### src/rtl/fib_control_unit.sv
`default_nettype none
// ============================================================================
//  Module   : fib_control_unit
//  Purpose  : Sequencer for a 16-bit Fibonacci datapath. Captures the index N,
//             clears the datapath work registers, seeds F(1)/F(0), runs the
//             adder N-1 times and loads F(N) into the datapath output
//             register. Provides a start/busy/done handshake upstream and
//             rejects indices whose result would not fit in 16 bits.
//  Revision : 1.0  initial release
// ----------------------------------------------------------------------------
//  Parameters
//    N_W          width of count_to / count (matches datapath counter)
//    MAX_N        largest index accepted (F(24)=46368 fits in 16 bits)
//  Ports
//    clk          in   1    system clock, rising edge
//    usr_reset    in   1    synchronous active-high reset of this controller
//    start        in   1    request a computation, sampled only in IDLE
//    count_to     in   N_W  N as held in the datapath input register
//    count        in   N_W  datapath iteration counter
//    load_input   out  1    capture N into the datapath input register
//    cu_reset     out  1    active-low clear of datapath counter/current/prev
//    first_time   out  1    seed select: current<=1, prev<=0
//    counter_enb  out  1    advance counter (and adder registers)
//    load_output  out  1    copy current into the datapath output register
//    busy         out  1    computation in progress
//    done         out  1    one-cycle pulse, result valid from this cycle
//    err          out  1    one-cycle pulse, N > MAX_N rejected
// ============================================================================
module fib_control_unit #(
  parameter int N_W   = 5,
  parameter int MAX_N = 24
) (
  input  logic           clk,
  input  logic           usr_reset,
  input  logic           start,
  input  logic [N_W-1:0] count_to,
  input  logic [N_W-1:0] count,
  output logic           load_input,
  output logic           cu_reset,
  output logic           first_time,
  output logic           counter_enb,
  output logic           load_output,
  output logic           busy,
  output logic           done,
  output logic           err
);

  typedef enum logic [2:0] {
    S_IDLE = 3'd0,
    S_LOAD = 3'd1,
    S_INIT = 3'd2,
    S_ITER = 3'd3,
    S_OUT  = 3'd4,
    S_DONE = 3'd5,
    S_ERR  = 3'd6
  } state_t;

  localparam logic [N_W-1:0] MAX_N_V = N_W'(MAX_N);
  localparam logic [N_W-1:0] ONE_V   = N_W'(1);

  state_t state;
  state_t state_next;

  // Classification of the captured index, all unsigned on N_W bits.
  logic n_too_big;
  logic n_is_zero;
  logic n_is_one;
  logic iter_last;

  assign n_too_big = (count_to > MAX_N_V);
  assign n_is_zero = (count_to == '0);
  assign n_is_one  = (count_to == ONE_V);
  // Only consulted in ITER, where count_to >= 2, so the subtraction never
  // wraps. Matching count_to-1 means this edge brings the counter to N.
  assign iter_last = (count == (count_to - ONE_V));

  // --------------------------------------------------------------------------
  // State register
  // --------------------------------------------------------------------------
  always_ff @(posedge clk) begin
    if (usr_reset) begin
      state <= S_IDLE;
    end else begin
      state <= state_next;
    end
  end

  // --------------------------------------------------------------------------
  // Next state and output decode. All strobes are Moore outputs of the state
  // except load_input, which follows start while idle so that N is captured
  // on the same edge that accepts the request.
  // --------------------------------------------------------------------------
  always_comb begin
    state_next  = state;
    load_input  = 1'b0;
    cu_reset    = 1'b1;
    first_time  = 1'b0;
    counter_enb = 1'b0;
    load_output = 1'b0;
    busy        = 1'b0;
    done        = 1'b0;
    err         = 1'b0;

    case (state)
      S_IDLE: begin
        // Reset overrides the request: no capture while usr_reset is high.
        load_input = start & ~usr_reset;
        if (start) begin
          state_next = S_LOAD;
        end
      end

      S_LOAD: begin
        // Datapath counter/current/prev cleared on this edge.
        busy     = 1'b1;
        cu_reset = 1'b0;
        if (n_too_big) begin
          state_next = S_ERR;
        end else if (n_is_zero) begin
          // current is already 0 = F(0); go straight to the output load.
          state_next = S_OUT;
        end else begin
          state_next = S_INIT;
        end
      end

      S_INIT: begin
        // Seed current=F(1), prev=F(0); counter becomes 1.
        busy        = 1'b1;
        first_time  = 1'b1;
        counter_enb = 1'b1;
        if (n_is_one) begin
          state_next = S_OUT;
        end else begin
          state_next = S_ITER;
        end
      end

      S_ITER: begin
        busy        = 1'b1;
        counter_enb = 1'b1;
        if (iter_last) begin
          state_next = S_OUT;
        end
      end

      S_OUT: begin
        busy        = 1'b1;
        load_output = 1'b1;
        state_next  = S_DONE;
      end

      S_DONE: begin
        // start is deliberately not looked at here: one request per IDLE.
        done       = 1'b1;
        state_next = S_IDLE;
      end

      S_ERR: begin
        err        = 1'b1;
        state_next = S_IDLE;
      end

      default: begin
        state_next = S_IDLE;
      end
    endcase
  end

endmodule
`default_nettype wire

### config.mk
export PLATFORM = ihp-sg13g2
export DESIGN_NAME = fib_control_unit
export DESIGN_NICKNAME = d
export VERILOG_FILES = /design/src/rtl/fib_control_unit.sv
export SDC_FILE = /design/constraint.sdc
export NUM_CORES = 1
export LEC_CHECK = 0
export BUFFER_PORTS_ARGS = -buffer_cell sg13g2_buf_4
export CORE_AREA = 20 20 83 86
export CTS_BUF_LIST = sg13g2_buf_16
export CTS_CLUSTER_DIAMETER = 200
export DETAILED_ROUTE_END_ITERATION = 6
export DIE_AREA = 0 0 103 106
export GPL_ROUTABILITY_DRIVEN = 0
export RECOVER_POWER = 50
export SYNTH_ARGS = -nofsm -noshare
export SYNTH_HDL_FRONTEND = slang
export SYNTH_SLANG_ARGS = --single-unit
### constraint.sdc
create_clock -name clk -period 1 [get_ports clk]
set_input_delay 0.05 -clock clk [delete_from_list [all_inputs] [get_ports clk]]
set_output_delay 0.05 -clock clk [all_outputs]
set_load 0.02 [all_outputs]
### ihp-sg13g2_excerpts/config.mk
# From ihp-sg13g2/config.mk (excerpt)
# A value set with ?= is a default, which the design's own settings replace.
export DONT_USE_CELLS += \
sg13g2_lgcp_1 \
sg13g2_sighold \
sg13g2_slgcp_1 \
sg13g2_dfrbp_2
export MIN_ROUTING_LAYER    ?= Metal2
export MAX_ROUTING_LAYER    ?= Metal5
### ihp-sg13g2_excerpts/tech.lef
# From ihp-sg13g2/lef/sg13g2_tech.lef (excerpt)
LAYER Metal2
  TYPE ROUTING ;
  DIRECTION VERTICAL ;
  PITCH 0.48 ;
  WIDTH 0.20 ;
END Metal2
LAYER Metal3
  TYPE ROUTING ;
  DIRECTION HORIZONTAL ;
  PITCH 0.42 ;
  WIDTH 0.20 ;
END Metal3
LAYER Metal4
  TYPE ROUTING ;
  DIRECTION VERTICAL ;
  PITCH 0.48 ;
  WIDTH 0.20 ;
END Metal4
LAYER Metal5
  TYPE ROUTING ;
  DIRECTION HORIZONTAL ;
  PITCH 0.42 ;
  WIDTH 0.20 ;
END Metal5
# From ihp-sg13g2/lef/sg13g2_stdcell.lef (excerpt)
SITE CoreSite
  CLASS CORE ;
  SIZE 0.48 BY 3.78 ;
END CoreSite
### ihp-sg13g2_excerpts/setRC.tcl
# From ihp-sg13g2/setRC.tcl (excerpt)
# kohm/um and pF/um, for estimates until the routed wires are extracted.
set_layer_rc -layer Metal2 -resistance 2.53519E-03 -capacitance 1.69121E-04
set_layer_rc -layer Metal3 -resistance 1.54329E-03 -capacitance 1.82832E-04
set_layer_rc -layer Metal4 -resistance 6.31424E-04 -capacitance 1.66454E-04
set_layer_rc -layer Metal5 -resistance 6.84051E-04 -capacitance 8.57431E-05
set_wire_rc -signal -resistance 2.07259E-03 -capacitance 1.73072E-04
set_wire_rc -clock -resistance 2.48603E-03 -capacitance 1.44812E-04
### ihp-sg13g2_excerpts/cells.lib
/* An excerpt, not the whole library; the values are those that the flow read. Cells: for some kinds
   of gate, the type with the most instances after synthesis of run 1. Some cells of the worst setup
   path after synthesis of run 1 are included. Some of that path's arcs have their delay table, with
   only the index points near the path's slews and loads. The other tables are samples, cut to their
   first index points. Other cells, attributes and tables are omitted. */
/* ihp-sg13g2/lib/sg13g2_stdcell_typ_1p20V_25C.lib */
library (sg13g2_stdcell_typ_1p20V_25C) {
  delay_model : table_lookup;
  capacitive_load_unit (1,pf);
  leakage_power_unit : "1pW";
  time_unit : "1ns";
  voltage_unit : "1V";
  nom_temperature : 25;
  nom_voltage : 1.2;
  operating_conditions (sg13g2_stdcell_typ_1p20V_25C) {
    process : 1;
    temperature : 25;
    voltage : 1.2;
  }
  power_lut_template (POWER_7x7ds1) {
    variable_1 : input_transition_time;
    variable_2 : total_output_net_capacitance;
  }
  lu_table_template (TIMING_DELAY_7x7ds1) {
    variable_1 : input_net_transition;
    variable_2 : total_output_net_capacitance;
  }
  cell (sg13g2_and2_1) {
    area : 9.072;
    pin (X) {
      direction : "output";
      function : "(A*B)";
      timing () {
        related_pin : "B";
        timing_sense : positive_unate;
        timing_type : combinational;
        cell_rise (TIMING_DELAY_7x7ds1) {
          index_1 ("0.0966, 0.174, 0.3294, 0.6408");
          index_2 ("0.001, 0.0234");
          values ( \
            "0.101782, 0.171414", \
            "0.12286, 0.19369", \
            "0.153264, 0.226618", \
            "0.194895, 0.275986" \
          );
        }
      }
    }
    pin (A) {
      direction : "input";
      capacitance : 0.00254256;
    }
    pin (B) {
      direction : "input";
      capacitance : 0.00253612;
    }
  }
  cell (sg13g2_dfrbpq_1) {
    area : 48.9888;
    pin (Q) {
      direction : "output";
      function : "IQ";
      timing () {
        related_pin : "CLK";
        timing_sense : non_unate;
        timing_type : rising_edge;
        cell_rise (TIMING_DELAY_7x7ds1) {
          index_1 ("0.0186, 0.0966");
          index_2 ("0.001, 0.0234");
          values ( \
            "0.156312, 0.221556", \
            "0.193883, 0.259702" \
          );
        }
      }
    }
    pin (CLK) {
      direction : "input";
      capacitance : 0.00276968;
    }
    pin (D) {
      direction : "input";
      capacitance : 0.00141962;
    }
    pin (RESET_B) {
      direction : "input";
      capacitance : 0.00508666;
    }
    ff (IQ,IQN) {
      clear : "RESET_B'";
      clocked_on : "CLK";
      next_state : "D";
    }
  }
  cell (sg13g2_inv_1) {
    area : 5.4432;
    cell_leakage_power : 63.0032;
    pin (Y) {
      direction : "output";
      function : "!(A)";
    }
    pin (A) {
      direction : "input";
      capacitance : 0.00286745;
    }
  }
  cell (sg13g2_nor2b_1) {
    area : 9.072;
    cell_leakage_power : 130.258;
    pin (Y) {
      direction : "output";
      function : "!(A+!B_N)";
      timing () {
        related_pin : "B_N";
        timing_sense : positive_unate;
        timing_type : combinational;
        cell_rise (TIMING_DELAY_7x7ds1) {
          index_1 ("0.0186, 0.0966, 0.174");
          index_2 ("0.0234, 0.039");
          values ( \
            "0.203199, 0.292994", \
            "0.236985, 0.327056", \
            "0.258726, 0.348764" \
          );
        }
      }
    }
    pin (A) {
      direction : "input";
      capacitance : 0.00292348;
    }
    pin (B_N) {
      direction : "input";
      capacitance : 0.00226593;
    }
  }
  cell (sg13g2_o21ai_1) {
    area : 9.072;
    cell_leakage_power : 126.64;
    pin (Y) {
      direction : "output";
      function : "!((A1+A2)*B1)";
      timing () {
        related_pin : "A2";
        timing_sense : negative_unate;
        timing_type : combinational;
        cell_rise (TIMING_DELAY_7x7ds1) {
          index_1 ("0.0186, 0.0966");
          index_2 ("0.001, 0.0234, 0.039");
          values ( \
            "0.0584838, 0.216364, 0.323736", \
            "0.0878974, 0.251992, 0.359716" \
          );
        }
      }
    }
    pin (A1) {
      direction : "input";
      capacitance : 0.00337155;
    }
    pin (A2) {
      direction : "input";
      capacitance : 0.0033406;
    }
    pin (B1) {
      direction : "input";
      capacitance : 0.00320963;
    }
  }
  cell (sg13g2_xnor2_1) {
    area : 14.5152;
    cell_leakage_power : 194.767;
    pin (Y) {
      direction : "output";
      function : "!(A^B)";
      internal_power () {
        related_pin : "B";
        rise_power (POWER_7x7ds1) {
          index_1 ("0.0186, 0.0966");
          index_2 ("0.001, 0.0234");
          values ( \
            "0.00795466, 0.0079216", \
            "0.00761747, 0.00777512" \
          );
        }
      }
    }
    pin (A) {
      direction : "input";
      capacitance : 0.00562179;
    }
    pin (B) {
      direction : "input";
      capacitance : 0.00508831;
    }
  }
}
# The excerpt's cells in the synthesized netlist of run 1
[synth_cells_by_type] lib_cell="xnor2_1" n=6 area_um2=87.1
[synth_cells_by_type] lib_cell="nor2b_1" n=5 area_um2=45.4
[synth_cells_by_type] lib_cell="o21ai_1" n=5 area_um2=45.4
[synth_cells_by_type] lib_cell="inv_1" n=5 area_um2=27.2
[synth_cells_by_type] lib_cell="and2_1" n=4 area_um2=36.3
[synth_cells_by_type] lib_cell="dfrbpq_1" n=3 area_um2=147.0
[synth_cells_by_type] lib_cell="other types (15)" n=30 area_um2=319.3
[synth_cells_by_type] lib_cell="all cells" n=58 area_um2=707.6

# Worst setup path after synthesis of run 1, arc by arc
# OpenSTA, ideal clock, no wires.
[synth_path_start] path_kind="register to register" launch_clk_at_ns=0.0000
[synth_arcs] lib_cell="dfrbpq_1" arc="CLK to Q" edge_in_out="rise to rise" input_slew_ns=0.0000 load_cap_pF=0.0196 arc_delay_ns=0.2014 out_arrival_ns=0.2014
[synth_arcs] lib_cell="nor2b_1" arc="B_N to Y" edge_in_out="rise to rise" input_slew_ns=0.0886 load_cap_pF=0.0252 arc_delay_ns=0.2438 out_arrival_ns=0.4452
[synth_arcs] lib_cell="and2_1" arc="B to X" edge_in_out="rise to rise" input_slew_ns=0.2238 load_cap_pF=0.0060 arc_delay_ns=0.1485 out_arrival_ns=0.5937
[synth_arcs] lib_cell="nand2_1" arc="A to Y" edge_in_out="rise to fall" input_slew_ns=0.0427 load_cap_pF=0.0063 arc_delay_ns=0.0608 out_arrival_ns=0.6546
[synth_arcs] lib_cell="o21ai_1" arc="A2 to Y" edge_in_out="fall to rise" input_slew_ns=0.0534 load_cap_pF=0.0014 arc_delay_ns=0.0746 out_arrival_ns=0.7291
[synth_path_end] arrival_ns=0.7291 required_ns=0.8724 slack_ns=0.1433

==> results of run 1 <==
[through the flow]
| stage | cells | instance area [sq um] | worst slack (ns) | hold WS, ns | util, % |
|---|---|---|---|---|---|
| global placement | 80 | 1010 | 0.138 | 0.285 | 26.8 |
| detailed placement | 80 | 1010 | 0.118 | 0.285 | 26.8 |
| CTS | 84 | 1150 | 0.119 | 0.163 | 30.6 |
| floorplan | 60 | 722 | 0.143 | 0.181 | - |
| finish | 84 | 1120 | 0.128 | 0.167 | 29.6 |
| global route | 84 | 1120 | 0.0624 | 0.185 | 29.6 |
[cell usage in the layout (no fill, tap or decap), types with 4 or more instances in the layout]
master,Yosys,routed
o21ai_1,5,5
buf_1,0,5
buf_4,0,15
xnor2_1,6,6
nand2b_1,4,4
nor2_1,5,5
nor2b_1,5,5
a21oi_1,4,4
inv_1,5,6
and2_1,4,4
[layer usage]
layer   global-route usage (%)  vias up  part of all wire (%)
Metal3                    4.67        4                    57
Metal1                       -      254                     -
Metal4                       0        0                  0.75
Metal5                       0        -                     0
Metal2                    4.46      196                    42
[cells by family after synthesis]
kind of cell	after synthesis
and+or+nand+nor	28
buffers and inverters	5
DFF	3
AOI/OAI and AO/OA	13
xor gates and xnor gates	8
other	1
[layout make-up]
cell class	count	area, sq um
Fill cell	264	2660
Multi-Input combinational cell	49	526
Timing Repair Buffer	20	254
Sequential cell	3	147
Clock buffer	3	136
Inverter	5	27.2
Tie cell	3	21.8
Clock inverter	1	5.44
[worst max-delay path, delay by kind of cell, from the launching register on]
family        cells  cell delay [ns]
buf+inv           1             0.10
simple gates      2             0.37
flops             1             0.23
[power breakdown]
part	switching [mW]	total, mW	internal, mW
sequential	0.0147	0.195	0.181
combinational	0.0935	0.187	0.0935
clock	0.0798	0.517	0.437
total	0.188	0.900	0.712
[worst max-delay path by stage]
stage | slack (ns) | end | from | depth (start not counted)
2_1_floorplan | 0.14 | state[0] | state[1] | 4
3_3_place_gp | 0.14 | state[1] | count_to[2] | 5
3_5_place_dp | 0.12 | state[2] | count_to[2] | 5
4_1_cts | 0.12 | load_input | state[0] | 3
5_1_grt | 0.06 | state[1] | state[0] | 4
6_report | 0.13 | load_input | state[0] | 3
==> metrics.json, run 1 <==
{
  "status": {"value": "finished, final reports clean"},
  "drt_drc_violations_left": {"value": 0},
  "worst_r2r_path_depth": {"value": 4},
  "worst_r2r_startpoint": {"value": "state[0]"},
  "registers.top_by_ff_count": {"value": "state"},
  "xor_xnor_cell_area_share_of_the_yosys_netlist": {"value": 16.4, "unit": "%"},
  "floorplan.rows": {"value": 16},
  "cts.repair_timing.setup_buffer_count": {"value": 0},
  "fraction_of_synthesized_cell_area_taken_by_the_top_area_cell_type": {"value": 20.8, "unit": "%"},
  "synth_cell_type_count": {"value": 21},
  "postSynthRegisterBits": {"value": 3},
  "gr-usage-all-layers": {"value": 2.30, "unit": "%"},
  "yosysSeqAreaShare": {"value": 20.8, "unit": "%"},
  "worstReg2RegEnd": {"value": "state[1]"},
  "port_buffers": {"value": 20},
  "num_antenna_cells": {"value": 0},
  "finalNetCount": {"value": 98},
  "core-area": {"value": 3770, "unit": "sq um"},
  "clock_tree_from_tritoncts": {"value": "built"},
  "slew-limit-headroom": {"value": 89.8, "unit": "%"},
  "synth_top_cell_by_area": {"value": "dfrbpq_1"},
  "rrSetupSlack": {"value": 0.15, "unit": "ns"},
  "synth_cells": {"value": 58},
  "drt_via_density": {"value": 5.40},
  "detail_route.wirelength": {"value": 1730, "unit": "um"},
  "hold_class": {"value": "in2reg"},
  "worst_hold_path.num_cells": {"value": 4},
  "initial_utilization": {"value": 18.7, "unit": "%"},
  "cp_max_fo": {"value": 8},
  "largest_register_ff_count": {"value": 3},
  "synth_comb_area_leader": {"value": "simple AND/OR/NAND/NOR gates"},
  "drt-pass1-iter-count": {"value": 4},
  "detailroute.via_count": {"value": 454},
  "numCtsBuffers": {"value": 3},
  "design.die.area": {"value": 10900, "unit": "sq um"},
  "finalWorstPathRequiredPeriod": {"value": 0.872, "unit": "ns"},
  "cts_repair_resize_count": {"value": 0},
  "critical_path.endpoint_type": {"value": "output port"},
  "cts_root_buffer": {"value": "buf_16"},
  "ys.warnings.count": {"value": 1},
  "final_layout_size_suffix_gt1_share": {"value": 22.6, "unit": "%"},
  "grt_max_degree": {"value": 9},
  "final-hold-violation-count": {"value": 0},
  "totalNegativeSetupSlack": {"value": 0, "unit": "ns"},
  "most_area_consuming_cells_after_synthesis": {"value": "dfrbpq_1 21%, xnor2_1 12%, nor2b_1 6.4%, o21ai_1 6.4%, a21oi_1 5.1%"},
  "setup_viol": {"value": 0},
  "critical_path_arrival": {"value": 0.82, "unit": "ns"},
  "grt_first_pass_wirelength": {"value": 2690, "unit": "um"},
  "cts.htree.levels": {"value": 1},
  "dpl.hpwl": {"value": 1490, "unit": "um"},
  "die_y": {"value": 106, "unit": "um"},
  "via_count_of_the_first_global_routing_pass": {"value": 440},
  "metal3WireLength": {"value": 991, "unit": "um"},
  "cts_sinks": {"value": 3},
  "slowest_stage": {"value": "dfrbpq_1"},
  "synth.cell_area": {"value": 708, "unit": "sq um"},
  "fin_total_pwr": {"value": 0.900, "unit": "mW"},
  "die_w": {"value": 103, "unit": "um"},
  "route.metal4.wl": {"value": 13, "unit": "um"},
  "share_of_the_synthesized_area_in_compound_gates_ao_oa_aoi_oai": {"value": 19.0, "unit": "%"},
  "worst_slew_pin_slew": {"value": 0.256, "unit": "ns"},
  "muxShareOfSynthArea": {"value": 0, "unit": "%"},
  "max_capacitance_violation_count": {"value": 0},
  "layout_top_registers": {"value": "state: 3 flops"},
  "synth_commonest_cells": {"value": "6 x xnor2_1, 5 x inv_1, 5 x nor2_1, 5 x nor2b_1, 5 x o21ai_1"},
  "grt_antenna_before_repair": {"value": 0},
  "timing.hold.worst.start": {"value": "usr_reset"},
  "max_stage_delay": {"value": 0.23, "unit": "ns"},
  "final.period_utilization": {"value": 87.2, "unit": "%"},
  "boundary_pin_count": {"value": 21},
  "layout-area-overhead-vs-synth": {"value": 57.9, "unit": "%"},
  "post_synthesis_area_per_instance": {"value": 12.2, "unit": "sq um"},
  "synth-main-ff-cell": {"value": "dfrbpq_1"},
  "path_cells": {"value": "nor2_1 > and4_1 > buf_4"},
  "clock-skew-final": {"value": 0.0000951, "unit": "ns"},
  "area_fraction_in_and_or_nand_and_nor_cells_after_synthesis": {"value": 39.0, "unit": "%"},
  "number_of_nets_still_failing_antenna_checks_after_routing": {"value": 0},
  "post_cts_hold_buffer_count": {"value": 0},
  "wl_metal2": {"value": 729, "unit": "um"},
  "report.final.slew_viol_count": {"value": 0},
  "max_fanout_violation_count": {"value": 0},
  "fmax": {"value": 1150, "unit": "MHz"},
  "clk_pin_slew": {"value": 0.02, "unit": "ns"},
  "worstHoldEndpoint": {"value": "state[0]"},
  "synth_most_common_cell": {"value": "xnor2_1"},
  "power_density": {"value": 805, "unit": "nW/um^2"},
  "grt_remaining_overflow": {"value": 0},
  "ir_worst_vdd": {"value": 0.00111, "unit": "V"},
  "setup_repair_after_global_routing_missed_its_margin": {"value": "false"},
  "critical_path.startpoint_type": {"value": "flip-flop"},
  "dr.first_iter.drc_count": {"value": 14},
  "detail_route.wl_per_cell": {"value": 20.6, "unit": "um"},
  "clkLatencyLatePin": {"value": 0.11, "unit": "ns"},
  "cts_buffer_depth": {"value": 2},
  "crit_required": {"value": 0.95, "unit": "ns"},
  "static_leak": {"value": 173, "unit": "nW"},
  "timing.setup.critical_path_class": {"value": "reg2out"},
  "tapCellCount": {"value": 0}
}
Power figures use the tool's default switching activity.
==> run 2, diff against run 1 <==
==> constraint.sdc (replaced) <==
create_clock -name clk -period 0.8 [get_ports clk]
set_input_delay 0.04 -clock clk [delete_from_list [all_inputs] [get_ports clk]]
set_output_delay 0.04 -clock clk [all_outputs]
set_load 0.02 [all_outputs]
==> run 2 against run 1 <==
  * Critical path depth increased by 2
  * Final cell count increased by 13%
  * Flip-flop and latch count unchanged
  * Die area unchanged
  * Via count increased by 7.0%
  * Register-to-register slack got worse by 0.11 ns
  * Setup slack got worse by 0.095 ns
  * Clock skew about the same
==> metrics.json, run 2 (synthesis results as in run 1) <==
{
  "status": {"value": "finished, final reports clean"},
  "tapCellCount": {"value": 0},
  "slowest_stage": {"value": "dfrbpq_1"},
  "register_area": {"value": 151, "unit": "sq um"},
  "clkLatencyLatePin": {"value": 0.11, "unit": "ns"},
  "detail_route.wirelength": {"value": 1820, "unit": "um"},
  "path_cells": {"value": "buf_2 > nor2b_2 > buf_2 > and2_1 > buf_4"},
  "num_antenna_cells": {"value": 0},
  "gr-usage-all-layers": {"value": 2.42, "unit": "%"},
  "cts.htree.levels": {"value": 1},
  "ir_worst_vdd": {"value": 0.00118, "unit": "V"},
  "finalHoldWorstSlack": {"value": 0.163, "unit": "ns"},
  "grt_first_pass_wirelength": {"value": 2890, "unit": "um"},
  "dpl.hpwl": {"value": 1560, "unit": "um"},
  "crit_required": {"value": 0.76, "unit": "ns"},
  "via_count_of_the_first_global_routing_pass": {"value": 546},
  "cts_sinks": {"value": 3},
  "drt-pass1-iter-count": {"value": 3},
  "highest_layer": {"value": "Metal3"},
  "finalNetCount": {"value": 109},
  "final_cell_mix": {"value": "19 x buf_4, 6 x xnor2_1, 5 x inv_1, 5 x o21ai_1, 5 x buf_1"},
  "grt_max_degree": {"value": 7},
  "detailroute.via_count": {"value": 486},
  "wl_metal2": {"value": 818, "unit": "um"},
  "max_stage_delay": {"value": 0.18, "unit": "ns"},
  "timing.setup.critical_path_class": {"value": "reg2out"},
  "critical_path.most_common_cell": {"value": "buf_2"},
  "layout-area-overhead-vs-synth": {"value": 87.4, "unit": "%"},
  "clk_pin_slew": {"value": 0.02, "unit": "ns"},
  "grt_remaining_overflow": {"value": 0},
  "critical_path_arrival": {"value": 0.73, "unit": "ns"},
  "metal3WireLength": {"value": 1000, "unit": "um"},
  "final_layout_size_suffix_gt1_share": {"value": 41.1, "unit": "%"},
  "floorplan.rows": {"value": 16},
  "dr.first_iter.drc_count": {"value": 12},
  "worst_slew_pin_slew": {"value": 0.201, "unit": "ns"},
  "port_buffers": {"value": 20},
  "largest_register_ff_count": {"value": 3},
  "grt_antenna_before_repair": {"value": 0},
  "mostFrequentLayoutCell": {"value": "buf_4"},
  "static_leak": {"value": 166, "unit": "nW"},
  "slew-limit-headroom": {"value": 92.0, "unit": "%"},
  "drt_via_density": {"value": 5.12},
  "fin_total_pwr": {"value": 1.21, "unit": "mW"},
  "cts_root_buffer": {"value": "buf_16"},
  "final.period_utilization": {"value": 95.8, "unit": "%"},
  "critical_path.endpoint_type": {"value": "output port"},
  "die_y": {"value": 106, "unit": "um"},
  "fin_util": {"value": 35.1, "unit": "%"},
  "report.final.slew_viol_count": {"value": 0},
  "numCtsBuffers": {"value": 3},
  "fmax": {"value": 1300, "unit": "MHz"},
  "clock_tree_from_tritoncts": {"value": "built"},
  "max_capacitance_violation_count": {"value": 0},
  "route.metal4.wl": {"value": 0, "unit": "um"},
  "final-hold-violation-count": {"value": 0},
  "fillCellCount": {"value": 242},
  "core-area": {"value": 3770, "unit": "sq um"},
  "post_cts_hold_buffer_count": {"value": 0},
  "power_density": {"value": 911, "unit": "nW/um^2"},
  "number_of_nets_still_failing_antenna_checks_after_routing": {"value": 0},
  "boundary_pin_count": {"value": 21},
  "finalWorstPathRequiredPeriod": {"value": 0.767, "unit": "ns"},
  "initial_utilization": {"value": 18.7, "unit": "%"},
  "cts_buffer_depth": {"value": 2},
  "cp_max_fo": {"value": 3},
  "critical_path.startpoint_type": {"value": "flip-flop"},
  "area_of_the_multi_input_gates": {"value": 564, "unit": "sq um"},
  "clock-skew-final": {"value": 0.000140, "unit": "ns"},
  "registers.top_by_ff_count": {"value": "state"},
  "hold_class": {"value": "in2reg"},
  "layout_top_registers": {"value": "state: 3 flops"},
  "detail_route.wl_per_cell": {"value": 19.1, "unit": "um"},
  "max_fanout_violation_count": {"value": 0},
  "design.die.area": {"value": 10900, "unit": "sq um"},
  "drt_drc_violations_left": {"value": 0},
  "die_w": {"value": 103, "unit": "um"},
  "setup_viol": {"value": 0}
}
==> run 2: changes by cell type in the layout (fill, tap and decap cells not counted), sizes merged <==
cell,change
buf,+11
==> run 2: metal layers <==
layer / GRT usage [%] / up-vias
Metal5: 0 / -
Metal4: 0 / 0
Metal3: 4.71 / 0
Metal2: 4.97 / 212
Metal1: - / 274
==> run 2: repair_timing <==
item,4_1_cts,5_1_grt
resized for setup,5,11
setup endpoints to repair,3,7
setup buffers,0,1
==> run 2: final timing paths <==
path	startpoint	endpoint	slack [ns]	cells after the start
max	state[2]	first_time	0.03	5
min	usr_reset	state[0]	0.16	4
max reg2reg	state[1]	state[2]	0.04	5
min reg2reg	state[0]	state[2]	0.42	3
==> run 2: area by class of cell <==
class	count	area share, %
Multi-Input combinational cell	49	42.5
Timing Repair Buffer	31	31.6
Sequential cell	3	11.4
Clock buffer	3	10.3
Inverter	5	2.19
Tie cell	3	1.64
Clock inverter	1	0.410
==> run 2: metrics by stage <==
stage               setup TNS, ns  cell area (sq um)  setup WS, ns  instances
finish                          0               1330        0.0335         95
global route             -0.00920               1330      -0.00920         95
CTS                      -0.00384               1260      -0.00350         95
detailed placement         -0.186               1100       -0.0754         91
global placement           -0.130               1100       -0.0508         91
floorplan                       0                726        0.0243         60
==> run 2: worst max-delay path: cells and delay by family (launching register included) <==
| family | cells | cell delay [ns] |
|---|---|---|
| simple gates | 2 | 0.15 |
| flops | 1 | 0.18 |
| buf+inv | 3 | 0.28 |
==> run 2: power by group <==
group	switching (mW)	internal, mW
clock	0.0971	0.547
sequential	0.0144	0.229
combinational	0.140	0.181
==> run 3, diff against run 2 <==
--- a/config.mk
+++ b/config.mk
@@ -6,12 +6,15 @@
 export NUM_CORES = 1
 export LEC_CHECK = 0
 export BUFFER_PORTS_ARGS = -buffer_cell sg13g2_buf_4
+export CELL_PAD_IN_SITES_DETAIL_PLACEMENT = 0
+export CELL_PAD_IN_SITES_GLOBAL_PLACEMENT = 1
 export CORE_AREA = 20 20 83 86
 export CTS_BUF_LIST = sg13g2_buf_16
 export CTS_CLUSTER_DIAMETER = 200
 export DETAILED_ROUTE_END_ITERATION = 6
 export DIE_AREA = 0 0 103 106
 export GPL_ROUTABILITY_DRIVEN = 0
+export PLACE_DENSITY_LB_ADDON = 0.1
 export RECOVER_POWER = 50
 export SYNTH_ARGS = -nofsm -noshare
 export SYNTH_HDL_FRONTEND = slang
==> run 3 against run 2 <==
  * Maximum frequency shrank 3.9%
  * Sequential share of layout area down 0.14 points
  * Combinational power increased by 2%
  * Via count decreased by 0.62%
  * Global-route usage increased by 0.35 points
  * Worst hold slack is essentially flat
  * Largest cell class unchanged
==> metrics.json, run 3 (synthesis results as in run 1) <==
{
  "status": {"value": "finished, final reports clean"},
  "initial_utilization": {"value": 18.7, "unit": "%"},
  "die_y": {"value": 106, "unit": "um"},
  "numPlacedInstances": {"value": 94},
  "detailroute.via_count": {"value": 483},
  "cts_sinks": {"value": 3},
  "registers.top_by_ff_count": {"value": "state"},
  "port_buffers": {"value": 20},
  "postPlaceCellArea": {"value": 1120, "unit": "sq um"},
  "numCtsBuffers": {"value": 3},
  "final-hold-violation-count": {"value": 0},
  "design_area": {"value": 1340, "unit": "sq um"},
  "drt_drc_violations_left": {"value": 0},
  "hold_class": {"value": "in2reg"},
  "number_of_nets_still_failing_antenna_checks_after_routing": {"value": 0},
  "critical_path.endpoint_type": {"value": "output port"},
  "detail_route.wirelength": {"value": 1950, "unit": "um"},
  "place_ws": {"value": -0.0811, "unit": "ns"},
  "totalNegativeSetupSlack": {"value": 0, "unit": "ns"},
  "drt-pass1-iter-count": {"value": 3},
  "finalWorstPathRequiredPeriod": {"value": 0.797, "unit": "ns"},
  "static_leak": {"value": 161, "unit": "nW"},
  "worstReg2RegEnd": {"value": "state[1]"},
  "cp.buffers_inverters": {"value": 2},
  "cts_root_buffer": {"value": "buf_16"},
  "rrSetupSlack": {"value": 0.04, "unit": "ns"},
  "worst_slew_pin_slew": {"value": 0.197, "unit": "ns"},
  "floorplan.rows": {"value": 16},
  "finalHoldWorstSlack": {"value": 0.164, "unit": "ns"},
  "register_area": {"value": 151, "unit": "sq um"},
  "die_w": {"value": 103, "unit": "um"},
  "crit_required": {"value": 0.76, "unit": "ns"},
  "layout-area-overhead-vs-synth": {"value": 89.7, "unit": "%"},
  "max_stage_delay": {"value": 0.20, "unit": "ns"},
  "detail_route.wl_per_cell": {"value": 19.7, "unit": "um"},
  "cts.htree.levels": {"value": 1},
  "worstHoldEndpoint": {"value": "state[0]"},
  "final_cell_mix": {"value": "21 x buf_4, 9 x buf_1, 6 x xnor2_1, 5 x inv_1, 5 x o21ai_1"},
  "mostFrequentLayoutCell": {"value": "buf_4"},
  "critical_path.startpoint_type": {"value": "flip-flop"},
  "report.final.slew_viol_count": {"value": 0},
  "timing.setup.critical_path_class": {"value": "reg2out"},
  "cts_buffer_depth": {"value": 2},
  "drt_via_density": {"value": 4.88},
  "clock-skew-final": {"value": 0.000376, "unit": "ns"},
  "worst_r2r_startpoint": {"value": "state[1]"},
  "fin_util": {"value": 35.6, "unit": "%"},
  "cp_max_fo": {"value": 4},
  "fillCellCount": {"value": 262},
  "final_ws_setup": {"value": 0.00264, "unit": "ns"},
  "clkLatencyLatePin": {"value": 0.12, "unit": "ns"},
  "final_cell_count_no_fill": {"value": 99},
  "grt_first_pass_wirelength": {"value": 3180, "unit": "um"},
  "clk_pin_slew": {"value": 0.02, "unit": "ns"},
  "critical_path_arrival": {"value": 0.76, "unit": "ns"},
  "grt_max_degree": {"value": 8},
  "dr.first_iter.drc_count": {"value": 22},
  "final.period_utilization": {"value": 99.7, "unit": "%"},
  "fin_total_pwr": {"value": 1.22, "unit": "mW"},
  "largest_register_ff_count": {"value": 3},
  "slowest_stage": {"value": "dfrbpq_2"},
  "layout_top_registers": {"value": "state: 3 flops"},
  "worst_r2r_path_depth": {"value": 6},
  "core-area": {"value": 3770, "unit": "sq um"},
  "slew-limit-headroom": {"value": 92.1, "unit": "%"},
  "max_capacitance_violation_count": {"value": 0},
  "worst_hold_path.num_cells": {"value": 4},
  "ir_worst_vdd": {"value": 0.00700, "unit": "V"},
  "boundary_pin_count": {"value": 21},
  "dpl.hpwl": {"value": 1640, "unit": "um"},
  "setup_repair_after_global_routing_missed_its_margin": {"value": "true"},
  "tapCellCount": {"value": 0},
  "grt_remaining_overflow": {"value": 0},
  "fmax": {"value": 1250, "unit": "MHz"},
  "setup_viol": {"value": 0},
  "num_antenna_cells": {"value": 0},
  "grt_antenna_before_repair": {"value": 0},
  "family_of_cells_with_the_greatest_summed_delay_on_the_critical_path": {"value": "simple AND/OR/NAND/NOR gates"},
  "post_cts_hold_buffer_count": {"value": 0},
  "via_count_of_the_first_global_routing_pass": {"value": 551},
  "power_density": {"value": 909, "unit": "nW/um^2"},
  "design.die.area": {"value": 10900, "unit": "sq um"},
  "max_fanout_violation_count": {"value": 0},
  "gr-usage-all-layers": {"value": 2.76, "unit": "%"},
  "timing.hold.worst.start": {"value": "usr_reset"},
  "clock_tree_from_tritoncts": {"value": "built"},
  "path_cells": {"value": "buf_8 > nor2_2 > and4_1 > buf_4"},
  "final_layout_size_suffix_gt1_share": {"value": 37.4, "unit": "%"},
  "finalNetCount": {"value": 113},
  "area_of_the_multi_input_gates": {"value": 555, "unit": "sq um"}
}
-- run 3: report_power, final --
part / internal [mW] / switching, mW / total [mW]
sequential: 0.229 / 0.0121 / 0.241
combinational: 0.184 / 0.145 / 0.329
clock: 0.547 / 0.102 / 0.649
-- run 3: routing by layer --
layer | wire length (um) | global-route usage, % | share of wire [%] | vias up
Metal5 | 0 | 0 | 0 | -
Metal4 | 0 | 0 | 0 | 0
Metal3 | 873 | 4.31 | 45 | 0
Metal2 | 1080 | 7.17 | 55 | 198
Metal1 | - | - | - | 285
-- run 3: worst register-to-register path, stage by stage, from the launching register on --
cell	delay (ns)
dfrbpq_2	0.20
buf_8	0.08
nand2b_1	0.08
buf_1	0.07
a21oi_1	0.07
o21ai_1	0.08
o21ai_1	0.04
-- run 3: how the worst max path moves through the flow --
stage                start    endpoint  slack, ns  cells after the start
6_report          state[1]  load_input      0.003                      4
5_1_grt           state[1]    cu_reset      -0.04                      5
3_5_place_dp   count_to[2]    state[2]      -0.08                      5
3_3_place_gp   count_to[2]    state[2]      -0.07                      5
4_1_cts           state[2]  first_time      0.008                      5
2_1_floorplan     state[1]    state[0]       0.02                      4
-- run 3: final cells by class --
type                            count  share of cell area [%]
Clock buffer                        3                    10.1
Timing Repair Buffer               35                    33.1
Multi-Input combinational cell     49                    41.4
Sequential cell                     3                    11.2
Inverter                            5                    2.16
Clock inverter                      1                   0.405
Tie cell                            3                    1.62
-- run 3: what timing repair did --
action                     CTS  global route
gates cloned                 0             0
setup buffers                1             1
pin swaps                    2             4
gates resized for setup      6             6
setup endpoints to repair    5             9
